This design was run with a modified .lib file in place of the original IHP SG13G2 PDK's. Gate delays, capacitances and power were changed (see the excerpt below), so these are not the results of the original IHP SG13G2. The PDK's .lef, .gds and wire RC files are unchanged.

### src/rtl/seq_count_param_updown.sv
// seq_count_param_updown: parametrised up/down counter with clear, load, modulus, wrap or saturate
// Define SEQ_COUNT_WRAP_CNT_EN to add the saturating wrap_cnt event tally.
module seq_count_param_updown #(
  parameter int NBITS = 3,
  parameter int MAX = 2**NBITS-1,
  parameter int RESET_VAL = 0,
  parameter bit SAT = 1'b0,
  parameter int WBITS = 8
) (
  input  logic clk,
  input  logic reset,
  input  logic en,
  input  logic clear,
  input  logic load,
  input  logic [NBITS-1:0] load_val,
  input  logic dir,
  output logic [NBITS-1:0] out,
  output logic at_max,
  output logic at_min,
`ifdef SEQ_COUNT_WRAP_CNT_EN
  output logic wrap,
  output logic [WBITS-1:0] wrap_cnt
`else
  output logic wrap
`endif
);
  localparam logic [NBITS-1:0] MAX_V = MAX[NBITS-1:0];
  localparam logic [NBITS-1:0] RST_V = RESET_VAL[NBITS-1:0];
  logic [NBITS-1:0] ld_v, out_nxt;
  logic at_end, wrap_nxt;
  // Clamping is only needed when codes above MAX exist.
  if (MAX < 2**NBITS-1) begin : g_clamp
    assign ld_v = load_val > MAX_V ? MAX_V : load_val;
  end else begin : g_noclamp
    assign ld_v = load_val;
  end
  assign at_max = out == MAX_V;
  assign at_min = out == '0;
  always_comb begin
    at_end = dir ? at_max : at_min;
    wrap_nxt = !clear && !load && en && at_end;
    out_nxt = clear ? '0 :
              load ? ld_v :
              !en ? out :
              !at_end ? (dir ? out + 1'b1 : out - 1'b1) :
              SAT ? out :
              dir ? '0 : MAX_V;
  end
  always_ff @(posedge clk or posedge reset)
    if (reset) begin
      out <= RST_V;
      wrap <= 1'b0;
    end else begin
      out <= out_nxt;
      wrap <= wrap_nxt;
    end
`ifdef SEQ_COUNT_WRAP_CNT_EN
  always_ff @(posedge clk or posedge reset)
    if (reset) wrap_cnt <= '0;
    else if (clear) wrap_cnt <= '0;
    else if (wrap_nxt && !(&wrap_cnt)) wrap_cnt <= wrap_cnt + 1'b1;
`endif
endmodule

### config.mk
export PLATFORM = ihp-sg13g2
export DESIGN_NAME = seq_count_param_updown
export DESIGN_NICKNAME = d
export VERILOG_FILES = /design/src/rtl/seq_count_param_updown.sv
export SDC_FILE = /design/constraint.sdc
export NUM_CORES = 1
export LEC_CHECK = 0
export BUFFER_PORTS_ARGS = -buffer_cell sg13g2_buf_1
export CAP_MARGIN = 40
export CORE_AREA = 20 20 83 86
export CTS_BUF_LIST = sg13g2_buf_8 sg13g2_buf_16
export CTS_CLUSTER_DIAMETER = 50
export DETAILED_ROUTE_END_ITERATION = 10
export DIE_AREA = 0 0 103 106
export LIB_FILES = /design/modified/sg13g2_stdcell_typ_1p20V_25C.lib
export PLACE_DENSITY = 0.3
export SYNTH_ARGS = -nofsm -noshare
export SYNTH_HDL_FRONTEND = slang
export SYNTH_SLANG_ARGS = --single-unit
### constraint.sdc
create_clock -name clk -period 0.8 [get_ports clk]
set_clock_uncertainty 0.05 [all_clocks]
set_input_delay 0.08 -clock clk [delete_from_list [all_inputs] [get_ports clk]]
set_output_delay 0.08 -clock clk [all_outputs]
set_load 0.02 [all_outputs]
### ihp-sg13g2_excerpts/config.mk
# Some lines of ihp-sg13g2/config.mk
# A value set with ?= is a default, which the design's own settings replace.
export DONT_USE_CELLS += \
sg13g2_lgcp_1 \
sg13g2_sighold \
sg13g2_slgcp_1 \
sg13g2_dfrbp_2
export CORE_MARGIN ?= 17.5
export PLACE_DENSITY ?= 0.65
export MIN_ROUTING_LAYER    ?= Metal2
export MAX_ROUTING_LAYER    ?= Metal5
### ihp-sg13g2_excerpts/tech.lef
# Some lines of ihp-sg13g2/lef/sg13g2_tech.lef
LAYER Metal1
  TYPE ROUTING ;
  DIRECTION HORIZONTAL ;
  PITCH 0.42 ;
  WIDTH 0.16 ;
END Metal1
LAYER Metal2
  TYPE ROUTING ;
  DIRECTION VERTICAL ;
  PITCH 0.48 ;
  WIDTH 0.20 ;
END Metal2
LAYER Metal3
  TYPE ROUTING ;
  DIRECTION HORIZONTAL ;
  PITCH 0.42 ;
  WIDTH 0.20 ;
END Metal3
LAYER Metal4
  TYPE ROUTING ;
  DIRECTION VERTICAL ;
  PITCH 0.48 ;
  WIDTH 0.20 ;
END Metal4
LAYER Metal5
  TYPE ROUTING ;
  DIRECTION HORIZONTAL ;
  PITCH 0.42 ;
  WIDTH 0.20 ;
END Metal5
# Some lines of ihp-sg13g2/lef/sg13g2_stdcell.lef
SITE CoreSite
  CLASS CORE ;
  SIZE 0.48 BY 3.78 ;
END CoreSite
### ihp-sg13g2_excerpts/setRC.tcl
# Some lines of ihp-sg13g2/setRC.tcl
# Resistance in kohm and capacitance in pF, per um of wire. Final timing uses extracted values instead.
set_layer_rc -layer Metal2 -resistance 2.53519E-03 -capacitance 1.69121E-04
set_layer_rc -layer Metal3 -resistance 1.54329E-03 -capacitance 1.82832E-04
set_layer_rc -layer Metal4 -resistance 6.31424E-04 -capacitance 1.66454E-04
set_layer_rc -layer Metal5 -resistance 6.84051E-04 -capacitance 8.57431E-05
set_wire_rc -signal -resistance 2.07259E-03 -capacitance 1.73072E-04
set_wire_rc -clock -resistance 2.48603E-03 -capacitance 1.44812E-04
### ihp-sg13g2_excerpts/modified/cells.lib
/* modified .lib (not the original values) */
/* An excerpt, not the whole library; the values are the modified ones that the flow read. Cells:
   for some kinds of gate, the type with the most total area after synthesis. It also covers part of
   the worst setup path after synthesis. Delay tables are given for some arcs of that path, cut to
   the rows and columns near its slews and loads. Further tables are examples, with their first few
   index points only. Everything else is left out. */
/* /design/modified/sg13g2_stdcell_typ_1p20V_25C.lib (modified) */
library (sg13g2_stdcell_typ_1p20V_25C) {
  delay_model : table_lookup;
  capacitive_load_unit (1,pf);
  leakage_power_unit : "1pW";
  time_unit : "1ns";
  voltage_unit : "1V";
  nom_voltage : 1.2;
  power_lut_template (POWER_7x7ds1) {
    variable_1 : input_transition_time;
    variable_2 : total_output_net_capacitance;
  }
  lu_table_template (TIMING_DELAY_7x7ds1) {
    variable_1 : input_net_transition;
    variable_2 : total_output_net_capacitance;
  }
  power_lut_template (passive_POWER_7x1ds1) {
    variable_1 : input_transition_time;
  }
  cell (sg13g2_a21oi_1) {
    area : 9.072;
    cell_leakage_power : 169.426;
    pin (Y) {
      direction : "output";
      function : "!((A1*A2)+B1)";
      max_capacitance : 0.3;
      timing () {
        related_pin : "A1";
        timing_sense : negative_unate;
        timing_type : combinational;
        cell_rise (TIMING_DELAY_7x7ds1) {
          index_1 ("0.0186, 0.0966");
          index_2 ("0.001, 0.0234");
          values ( \
            "0.0492557, 0.187638", \
            "0.0762802, 0.22172" \
          );
        }
      }
    }
    pin (A1) {
      direction : "input";
      capacitance : 0.00301392;
    }
    pin (A2) {
      direction : "input";
      capacitance : 0.00304949;
    }
    pin (B1) {
      direction : "input";
      capacitance : 0.00287829;
    }
  }
  cell (sg13g2_and3_1) {
    area : 12.7008;
    cell_leakage_power : 365.188;
    pin (X) {
      direction : "output";
      function : "(A*B*C)";
      max_capacitance : 0.3;
      timing () {
        related_pin : "A";
        timing_sense : positive_unate;
        timing_type : combinational;
        cell_rise (TIMING_DELAY_7x7ds1) {
          index_1 ("0.0186, 0.0966, 0.174");
          index_2 ("0.001, 0.0234");
          values ( \
            "0.0638293, 0.117511", \
            "0.086407, 0.140451", \
            "0.102843, 0.157976" \
          );
        }
      }
    }
    pin (A) {
      direction : "input";
      capacitance : 0.00238358;
    }
    pin (B) {
      direction : "input";
      capacitance : 0.00236355;
    }
    pin (C) {
      direction : "input";
      capacitance : 0.00237113;
    }
  }
  cell (sg13g2_dfrbpq_1) {
    area : 48.9888;
    cell_leakage_power : 939.349;
    pin (Q) {
      direction : "output";
      function : "IQ";
      max_capacitance : 0.3;
      timing () {
        related_pin : "CLK";
        timing_sense : non_unate;
        timing_type : rising_edge;
        cell_fall (TIMING_DELAY_7x7ds1) {
          index_1 ("0.0186, 0.0966");
          index_2 ("0.039, 0.0648");
          values ( \
            "0.207171, 0.25573", \
            "0.239363, 0.287896" \
          );
        }
      }
    }
    pin (CLK) {
      direction : "input";
      capacitance : 0.00318513;
      internal_power () {
        rise_power (passive_POWER_7x1ds1) {
          index_1 ("0.0186, 0.0966");
          values ( \
            "0.0144713, 0.0139653" \
          );
        }
      }
    }
    pin (D) {
      direction : "input";
      capacitance : 0.00163256;
    }
    pin (RESET_B) {
      direction : "input";
      capacitance : 0.00584966;
    }
    ff (IQ,IQN) {
      clear : "RESET_B'";
      clocked_on : "CLK";
      next_state : "D";
    }
  }
  cell (sg13g2_inv_1) {
    area : 5.4432;
    cell_leakage_power : 103.325;
    pin (Y) {
      direction : "output";
      function : "!(A)";
      max_capacitance : 0.3;
      timing () {
        related_pin : "A";
        timing_sense : negative_unate;
        timing_type : combinational;
        cell_rise (TIMING_DELAY_7x7ds1) {
          index_1 ("0.0186, 0.0966, 0.174");
          index_2 ("0.001, 0.0234, 0.039");
          values ( \
            "0.0156292, 0.0645216, 0.0973841", \
            "0.0302734, 0.096808, 0.13098", \
            "0.0375891, 0.122383, 0.16054" \
          );
        }
      }
    }
    pin (A) {
      direction : "input";
      capacitance : 0.00226529;
    }
  }
  cell (sg13g2_nand3_1) {
    area : 9.072;
    cell_leakage_power : 159.548;
    pin (Y) {
      direction : "output";
      function : "!(A*B*C)";
      max_capacitance : 0.3;
      timing () {
        related_pin : "A";
        timing_sense : negative_unate;
        timing_type : combinational;
        cell_rise (TIMING_DELAY_7x7ds1) {
          index_1 ("0.0186, 0.0966, 0.174");
          index_2 ("0.001, 0.0234");
          values ( \
            "0.0322794, 0.112628", \
            "0.0621107, 0.166784", \
            "0.0769135, 0.209819" \
          );
        }
      }
      internal_power () {
        related_pin : "C";
        rise_power (POWER_7x7ds1) {
          index_1 ("0.0186, 0.0966");
          index_2 ("0.001, 0.0234");
          values ( \
            "0.00318987, 0.00320603", \
            "0.00290191, 0.00306132" \
          );
        }
      }
    }
    pin (A) {
      direction : "input";
      capacitance : 0.0025054;
    }
    pin (B) {
      direction : "input";
      capacitance : 0.00261826;
    }
    pin (C) {
      direction : "input";
      capacitance : 0.00259188;
    }
  }
  cell (sg13g2_nor2_1) {
    area : 7.2576;
    pin (Y) {
      direction : "output";
      function : "!(A+B)";
      max_capacitance : 0.3;
      timing () {
        related_pin : "B";
        timing_sense : negative_unate;
        timing_type : combinational;
        cell_rise (TIMING_DELAY_7x7ds1) {
          index_1 ("0.0186, 0.0966");
          index_2 ("0.001, 0.0234, 0.039");
          values ( \
            "0.0393425, 0.186351, 0.286354", \
            "0.0647333, 0.225539, 0.325653" \
          );
        }
      }
    }
    pin (A) {
      direction : "input";
      capacitance : 0.00276702;
    }
    pin (B) {
      direction : "input";
      capacitance : 0.00265634;
    }
  }
  cell (sg13g2_nor3_1) {
    area : 9.072;
    pin (Y) {
      direction : "output";
      function : "!(A+B+C)";
      max_capacitance : 0.3;
      timing () {
        related_pin : "B";
        timing_sense : negative_unate;
        timing_type : combinational;
        cell_rise (TIMING_DELAY_7x7ds1) {
          index_1 ("0.0186, 0.0966, 0.174");
          index_2 ("0.0234, 0.039");
          values ( \
            "0.299883, 0.451691", \
            "0.331772, 0.483989", \
            "0.360898, 0.513204" \
          );
        }
      }
    }
    pin (A) {
      direction : "input";
      capacitance : 0.00273999;
    }
    pin (B) {
      direction : "input";
      capacitance : 0.00275026;
    }
    pin (C) {
      direction : "input";
      capacitance : 0.00263787;
    }
  }
  cell (sg13g2_nor3_2) {
    area : 16.3296;
    cell_leakage_power : 367.706;
    pin (Y) {
      direction : "output";
      function : "!(A+B+C)";
      max_capacitance : 0.6;
    }
    pin (A) {
      direction : "input";
      capacitance : 0.00524132;
    }
    pin (B) {
      direction : "input";
      capacitance : 0.00523414;
    }
    pin (C) {
      direction : "input";
      capacitance : 0.00507038;
    }
  }
  cell (sg13g2_o21ai_1) {
    area : 9.072;
    cell_leakage_power : 297.604;
    pin (Y) {
      direction : "output";
      function : "!((A1+A2)*B1)";
      max_capacitance : 0.3;
      timing () {
        related_pin : "A2";
        timing_sense : negative_unate;
        timing_type : combinational;
        cell_fall (TIMING_DELAY_7x7ds1) {
          index_1 ("0.3294, 0.6408");
          index_2 ("0.001, 0.0234");
          values ( \
            "0.0749505, 0.202693", \
            "0.0879011, 0.260978" \
          );
        }
      }
    }
    pin (A1) {
      direction : "input";
      capacitance : 0.00380985;
    }
    pin (A2) {
      direction : "input";
      capacitance : 0.00377488;
    }
    pin (B1) {
      direction : "input";
      capacitance : 0.00362688;
    }
  }
  cell (sg13g2_or4_1) {
    area : 14.5152;
    cell_leakage_power : 313.996;
    pin (X) {
      direction : "output";
      function : "(A+B+C+D)";
      max_capacitance : 0.3;
      timing () {
        related_pin : "A";
        timing_sense : positive_unate;
        timing_type : combinational;
        cell_rise (TIMING_DELAY_7x7ds1) {
          index_1 ("0.0186, 0.0966");
          index_2 ("0.001, 0.0234, 0.039");
          values ( \
            "0.048636, 0.0987775, 0.130591", \
            "0.0796536, 0.129685, 0.161509" \
          );
        }
      }
    }
    pin (A) {
      direction : "input";
      capacitance : 0.00225143;
    }
    pin (B) {
      direction : "input";
      capacitance : 0.00217252;
    }
    pin (C) {
      direction : "input";
      capacitance : 0.00214402;
    }
    pin (D) {
      direction : "input";
      capacitance : 0.00207259;
    }
  }
  cell (sg13g2_xor2_1) {
    area : 14.5152;
    cell_leakage_power : 465.739;
    pin (X) {
      direction : "output";
      function : "(A^B)";
      max_capacitance : 0.3;
      timing () {
        related_pin : "A";
        timing_sense : non_unate;
        timing_type : combinational;
        cell_rise (TIMING_DELAY_7x7ds1) {
          index_1 ("0.0186, 0.0966, 0.174");
          index_2 ("0.001, 0.0234, 0.039");
          values ( \
            "0.0610752, 0.198294, 0.292274", \
            "0.0908332, 0.232718, 0.327004", \
            "0.109044, 0.261695, 0.356771" \
          );
        }
      }
      internal_power () {
        related_pin : "B";
        rise_power (POWER_7x7ds1) {
          index_1 ("0.0186, 0.0966, 0.174");
          index_2 ("0.001, 0.0234, 0.039");
          values ( \
            "0.0109839, 0.0103367, 0.0100021", \
            "0.00990672, 0.00982091, 0.00960473", \
            "0.00966613, 0.00969887, 0.00954021" \
          );
        }
      }
    }
    pin (A) {
      direction : "input";
      capacitance : 0.00528565;
    }
    pin (B) {
      direction : "input";
      capacitance : 0.00472476;
    }
  }
}
(results with the modified .lib)
# After elaboration in Yosys (flattened, before gate mapping)
# Cells that the tools add are included.
[op_classes]
addsub = 2
n_eq_ne = 1
mux = 7
n_reduce_logical = 7
[ops]
columns = ["cell", "count"]
rows = [
  ["3-bit two-way mux", 6],
  ["3-bit by 1-bit adder with 3-bit output (second input constant)", 1],
  ["3-bit == test (second input constant)", 1],
  ["1-bit logical AND", 3],
  ["3-bit zero test", 1],
  ["3-bit nonzero test", 1],
  ["3-bit by 1-bit subtractor with 3-bit output (second input constant)", 1],
  ["1-bit zero test", 2],
  ["1-bit two-way mux", 1],
]
[totals]
regBits = 4
input_bits = 9
out_inout_bits = 6

# Longest topological paths before layout
[logic_depth]
depth_word = 6
ltp_mapped = 4
ltp_nobuf = 4

# Worst setup path before layout
# No wires, ideal clock.
[synth_path]
kind = "register to register"
startpoint = "reg out[0]"
endpoint = "reg wrap"
setup_ps = 105
arrival_time_ps = 695
setup_slack_ps = -50
path_stages_with_launch = 4
period_less_slack_ps = 850
cell_sequence = "dfrbpq_1 > nor3_1 > o21ai_1 > nor2_1"
[synth_between]
elab_chain_len = 3
word_cells_on_any_way = 4
cone_classes = "eq/ne (1); mux (1); reduce/logical (2)"
[synth_lines]
columns = ["item", "line_no", "text"]
rows = [
  ["start: declaration", "17", "output logic [NBITS-1:0] out,"],
  ["start signal: assignment", "54", "out <= out_nxt;"],
  ["3-bit zero test", "38", "assign at_min = out == '0;"],
  ["net at_min", "19", "output logic at_min,"],
  ["1-bit two-way mux", "40", "at_end = dir ? at_max : at_min;"],
  ["1-bit logical AND", "41", "wrap_nxt = !clear && !load && en && at_end;"],
  ["net wrap_nxt", "30", "logic at_end, wrap_nxt;"],
  ["end signal: assignment", "55", "wrap <= wrap_nxt;"],
  ["end: declaration", "24", "output logic wrap"],
]
# The timed path passes the listed nets, and every way through them passes these cells.
# A chain may end at the register's enable or synchronous reset.

# Worst setup path after layout
[layout_path]
startpoint = "reg out[0]"
endpoint = "reg out[1]"
[layout_between]
elab_chain_len = 6
word_cells_on_any_way = 10
cone_classes = "add/sub (2); eq/ne (1); mux (6); reduce/logical (1)"
[layout_lines]
columns = ["item", "line_no", "text"]
rows = [
  ["3-bit by 1-bit subtractor with 3-bit output, or another cell as far along", "45", "!at_end ? (dir ? out + 1'b1 : out - 1'b1) :"],
  ["3-bit two-way mux / 1-bit two-way mux (equally long branches)", "45, 40", ""],
  ["3-bit two-way mux (*)", "45", ""],
  ["3-bit two-way mux (*)", "44", "!en ? out :"],
  ["3-bit two-way mux (*)", "43", "load ? ld_v :"],
  ["3-bit two-way mux (*)", "42", "out_nxt = clear ? '0 :"],
]
# Mark *: on every way between the ends. The rest lies on a longest branch, timed or not. The select of a mux whose other input is x is not followed.

# Cells and area after synthesis, for the excerpt's cell types
[synth_cells_by_type]
columns = ["cell_type", "count", "total_area_um2"]
rows = [
  ["dfrbpq_1", 4, 196.0],
  ["xor2_1", 2, 29.0],
  ["nand3_1", 3, 27.2],
  ["o21ai_1", 3, 27.2],
  ["and3_1", 2, 25.4],
  ["a21oi_1", 2, 18.1],
  ["inv_1", 3, 16.3],
  ["nor3_2", 1, 16.3],
  ["nor2_1", 2, 14.5],
  ["or4_1", 1, 14.5],
  ["nor3_1", 1, 9.1],
  ["other types (3)", 4, 39.9],
  ["all cells", 28, 433.6],
]

# Cell delays on the worst setup path before layout
# No wires, ideal clock.
[synth_launch]
kind = "register to register"
launch_clk_at_ns = 0.0000
[synth_path_arcs]
columns = ["cell_type", "arc", "edges", "input_transition_ns", "fanout", "load_cap_pF", "cell_delay_ns", "out_arrival_ns"]
rows = [
  ["dfrbpq_1", "CLK->Q", "rise->fall", 0.0000, 7, 0.0431, 0.2073, 0.2073],
  ["nor3_1", "B->Y", "fall->rise", 0.1168, 2, 0.0240, 0.3451, 0.5524],
  ["o21ai_1", "A2->Y", "rise->fall", 0.3680, 1, 0.0026, 0.0860, 0.6384],
  ["nor2_1", "B->Y", "fall->rise", 0.0571, 1, 0.0016, 0.0561, 0.6945],
]
[synth_path_end]
arrival_time_ns = 0.6945
required_ns = 0.6448
setup_slack_ns = -0.0497

(results with the modified .lib)
==> metrics.md <==
| Metric | Value |
|---|---|
| DRC violations left | `0` |
| Number of CTS-inserted buffers | `3` |
| Worst Hold Class | `input port to flop` |
| Fin nets | `58` |
| Die area | `0.0109 mm²` |
| Worst skew pair latency | `90 ps` |
| NetSw | `131 µW` |
| Hold EP | `out[0]` |
| Post-Syn Area | `434 µm²` |
| R2r endpoint | `out[1]` |
| Clock Pin Slew Worst Setup and Hold Paths | `10 ps` |
| Path depth of the worst reg2reg path | `4` |
| Final setup violating endpoints | `0` |
| Well tap count | `0` |
| Status | `completed` |
| IO Port Bufs | `14` |
| CP Depth | `4` |
| Crit-path slowest cell | `dfrbpq_2` |
| CTS tree | `done` |
| Hold Fails Final Rpt | `0` |
| 1st-iter DRT viols | `6` |
| Flop-to-flop setup slack | `100 ps` |
| Area growth syn-to-layout | `45.2%` |
| Sink Count | `4` |
| Max-fanout violation count | `0` |
| Core box area | `0.00377 mm²` |
| Clock Power Share | `48.6%` |
| Diodes inserted | `0` |
| CP top delay family | `simple AND/OR/NAND/NOR gates` |
| RSZ-0062 raised after global routing | `no` |
| Most common cell after layout, fill and taps aside | `buf_1` |
| Tcrit/Tclk final | `88.0%` |
| Worst Max-Slew Pin Slew | `109 ps` |
| Num rows | `16` |
| Worst hold stages | `2` |
| Worst Path Buf+Inv | `0` |
| Largest net degree at the start of global routing | `7` |
| Share of cells above drive strength 1 | `14.9%` |
| Post-route ant nets | `0` |
| Initial antenna violation count | `0` |
| Vias in the first global route | `265` |
| # H-tree levels | `1` |
| Synth Area per Inst | `15.5 µm²` |
| Hold_sp | `clear` |
| Total GRT Usage | `1.61%` |
| CP max FO | `6` |
| Vias per cell | `4.83` |
| Final Power | `938 µW` |
| Syn_nets | `37` |
| DRT Pass-1 Iters | `2` |
| Worst endpoint required time | `730 ps` |
| Seq/Total Area, Yosys | `45.2%` |
| Seq cells post-synth | `4` |
| Gate power share | `10.1%` |
| Sequential Power Share | `41.3%` |
| Worst Path Class, Setup | `flop to flop` |
| PD cells | `1490 mW/mm²` |
| CTS Buffer Depth | `2` |
| Peak Freq | `1420 MHz` |
| Worst relative slew slack | `95.6%` |
| Crit path capture type | `flop` |
| Cells after Synth | `28` |
| Critical Path Source Type | `flop` |
| Ports | `15` |
| Max-cap violation count | `0` |
| Chip height | `106 µm` |
| Die W | `103 µm` |
| Root buf cell | `buf_8` |
| Setup TNS Final | `0 ps` |
| Post-Route WL | `1060 µm` |
| Synth Warn # | `1` |
| Slew Viols, Final | `0` |
| Max incr delay on CP | `180 ps` |
| First-pass GRT wire length | `1740 µm` |
| Max rail drop VDD | `2.35 mV` |
| # fillers | `293` |
| RR Startpoint | `out[0]` |
| Routed wl Metal4 | `0 µm` |
| Pleak | `398 nW` |
| Critical path arrival | `640 ps` |
| DPL Wire Length | `962 µm` |
| RD Place Congestion | `0.471` |
| Highest Signal Layer | `Metal3` |
| Hold buffers post-CTS | `0` |
| Worst path cell trace | `xnor2_1 -> nand2_2 -> or4_1 -> nand3_1` |
| Routed length on Metal2 | `631 µm` |
| Initial core utilization | `11.5%` |
| Switch share | `14.0%` |
| Global route overflow | `0` |
| Metal3 wire len | `430 µm` |
| Minimum clock period | `704 ps` |
| Library cells used by synthesis | `14` |
| Routed WL per cell | `22.6 µm` |
| Routed vias | `227` |
| Design internal power | `807 µW` |
[power by group through the flow]
| stage | sequential, mW | combinational (mW) | clock [mW] |
|---|---|---|---|
| 2_1_floorplan | 0.396 | 0.0461 | 0 |
| 3_3_place_gp | 0.387 | 0.102 | 0 |
| 3_5_place_dp | 0.387 | 0.0970 | 0 |
| 4_1_cts | 0.386 | 0.0975 | 0.460 |
| 5_1_grt | 0.389 | 0.106 | 0.472 |
| 6_report | 0.387 | 0.0949 | 0.456 |
[state kept, by name, summed over array words and instances, names as in the netlist]
signal  flops
out         3
wrap        1
[timing repair]
item	CTS	global route
hold endpoints to repair	0	0
gates resized for setup	0	1
setup buffers	0	0
setup endpoints to repair	0	1
[worst register-to-register path, stage by stage (launching register included)]
cell and delay (ps):
dfrbpq_2 180, xnor2_1 110, nand2_2 100, or4_1 120, nand3_1 50
[area by class of cell]
| type | instances | area (µm²) | share of cell area (%) |
|---|---|---|---|
| Multi-Input combinational cell | 21 | 229 | 36.3 |
| Sequential cell | 4 | 198 | 31.4 |
| Timing Repair Buffer | 16 | 116 | 18.4 |
| Clock buffer | 3 | 70.8 | 11.2 |
| Inverter | 3 | 16.3 | 2.59 |
[synthesized netlist by cell type]
cell | count | share of area (%)
a21oi_1 | 2 | 4.2
and3_1 | 2 | 5.9
dfrbpq_1 | 4 | 45
inv_1 | 3 | 3.8
nand2_1 | 2 | 3.3
nand2_2 | 1 | 2.5
nand3_1 | 3 | 6.3
nor2_1 | 2 | 3.3
nor3_1 | 1 | 2.1
nor3_2 | 1 | 3.8
o21ai_1 | 3 | 6.3
or4_1 | 1 | 3.3
xnor2_1 | 1 | 3.3
xor2_1 | 2 | 6.7
[how the worst max path moves through the flow]
stage                      start  endpoint  slack (ps)
final                     out[0]    out[1]         100
after global routing      out[0]    out[1]          30
after CTS                 out[0]    out[1]          50
after detailed placement  out[0]    out[1]          60
after global placement    out[0]    out[2]          20
after floorplan           out[0]    out[1]          20
[metrics by stage]
stage,std cells,setup slack (ps),util [%],cell area (µm²),hold slack [ps]
floorplan,28,24.2,-,441,79.1
global placement,44,19.6,14.8,557,175
detailed placement,44,56.7,14.8,557,165
CTS,47,48.9,16.6,628,69.8
global route,47,30.3,16.7,630,95.4
finish,47,96.1,16.7,630,69.9
[kinds of logic (layout without fill, tap and decap cells)]
| family | Yosys count | count (layout) | synth area share (%) |
|---|---|---|---|
| AOI/OAI and AO/OA | 5 | 5 | 10.5 |
| and+or+nand+nor | 13 | 13 | 30.5 |
| xor gates and xnor gates | 3 | 3 | 10.0 |
| DFF | 4 | 4 | 45.2 |
| buffers and inverters | 3 | 22 | 3.77 |
[per-layer routing]
layer	up-vias	track usage (%)
Metal4	0	0
Metal3	0	2.04
Metal1	139	-
Metal5	-	0
Metal2	88	4.83
Note: power is estimated with default switching activity, not from simulation.
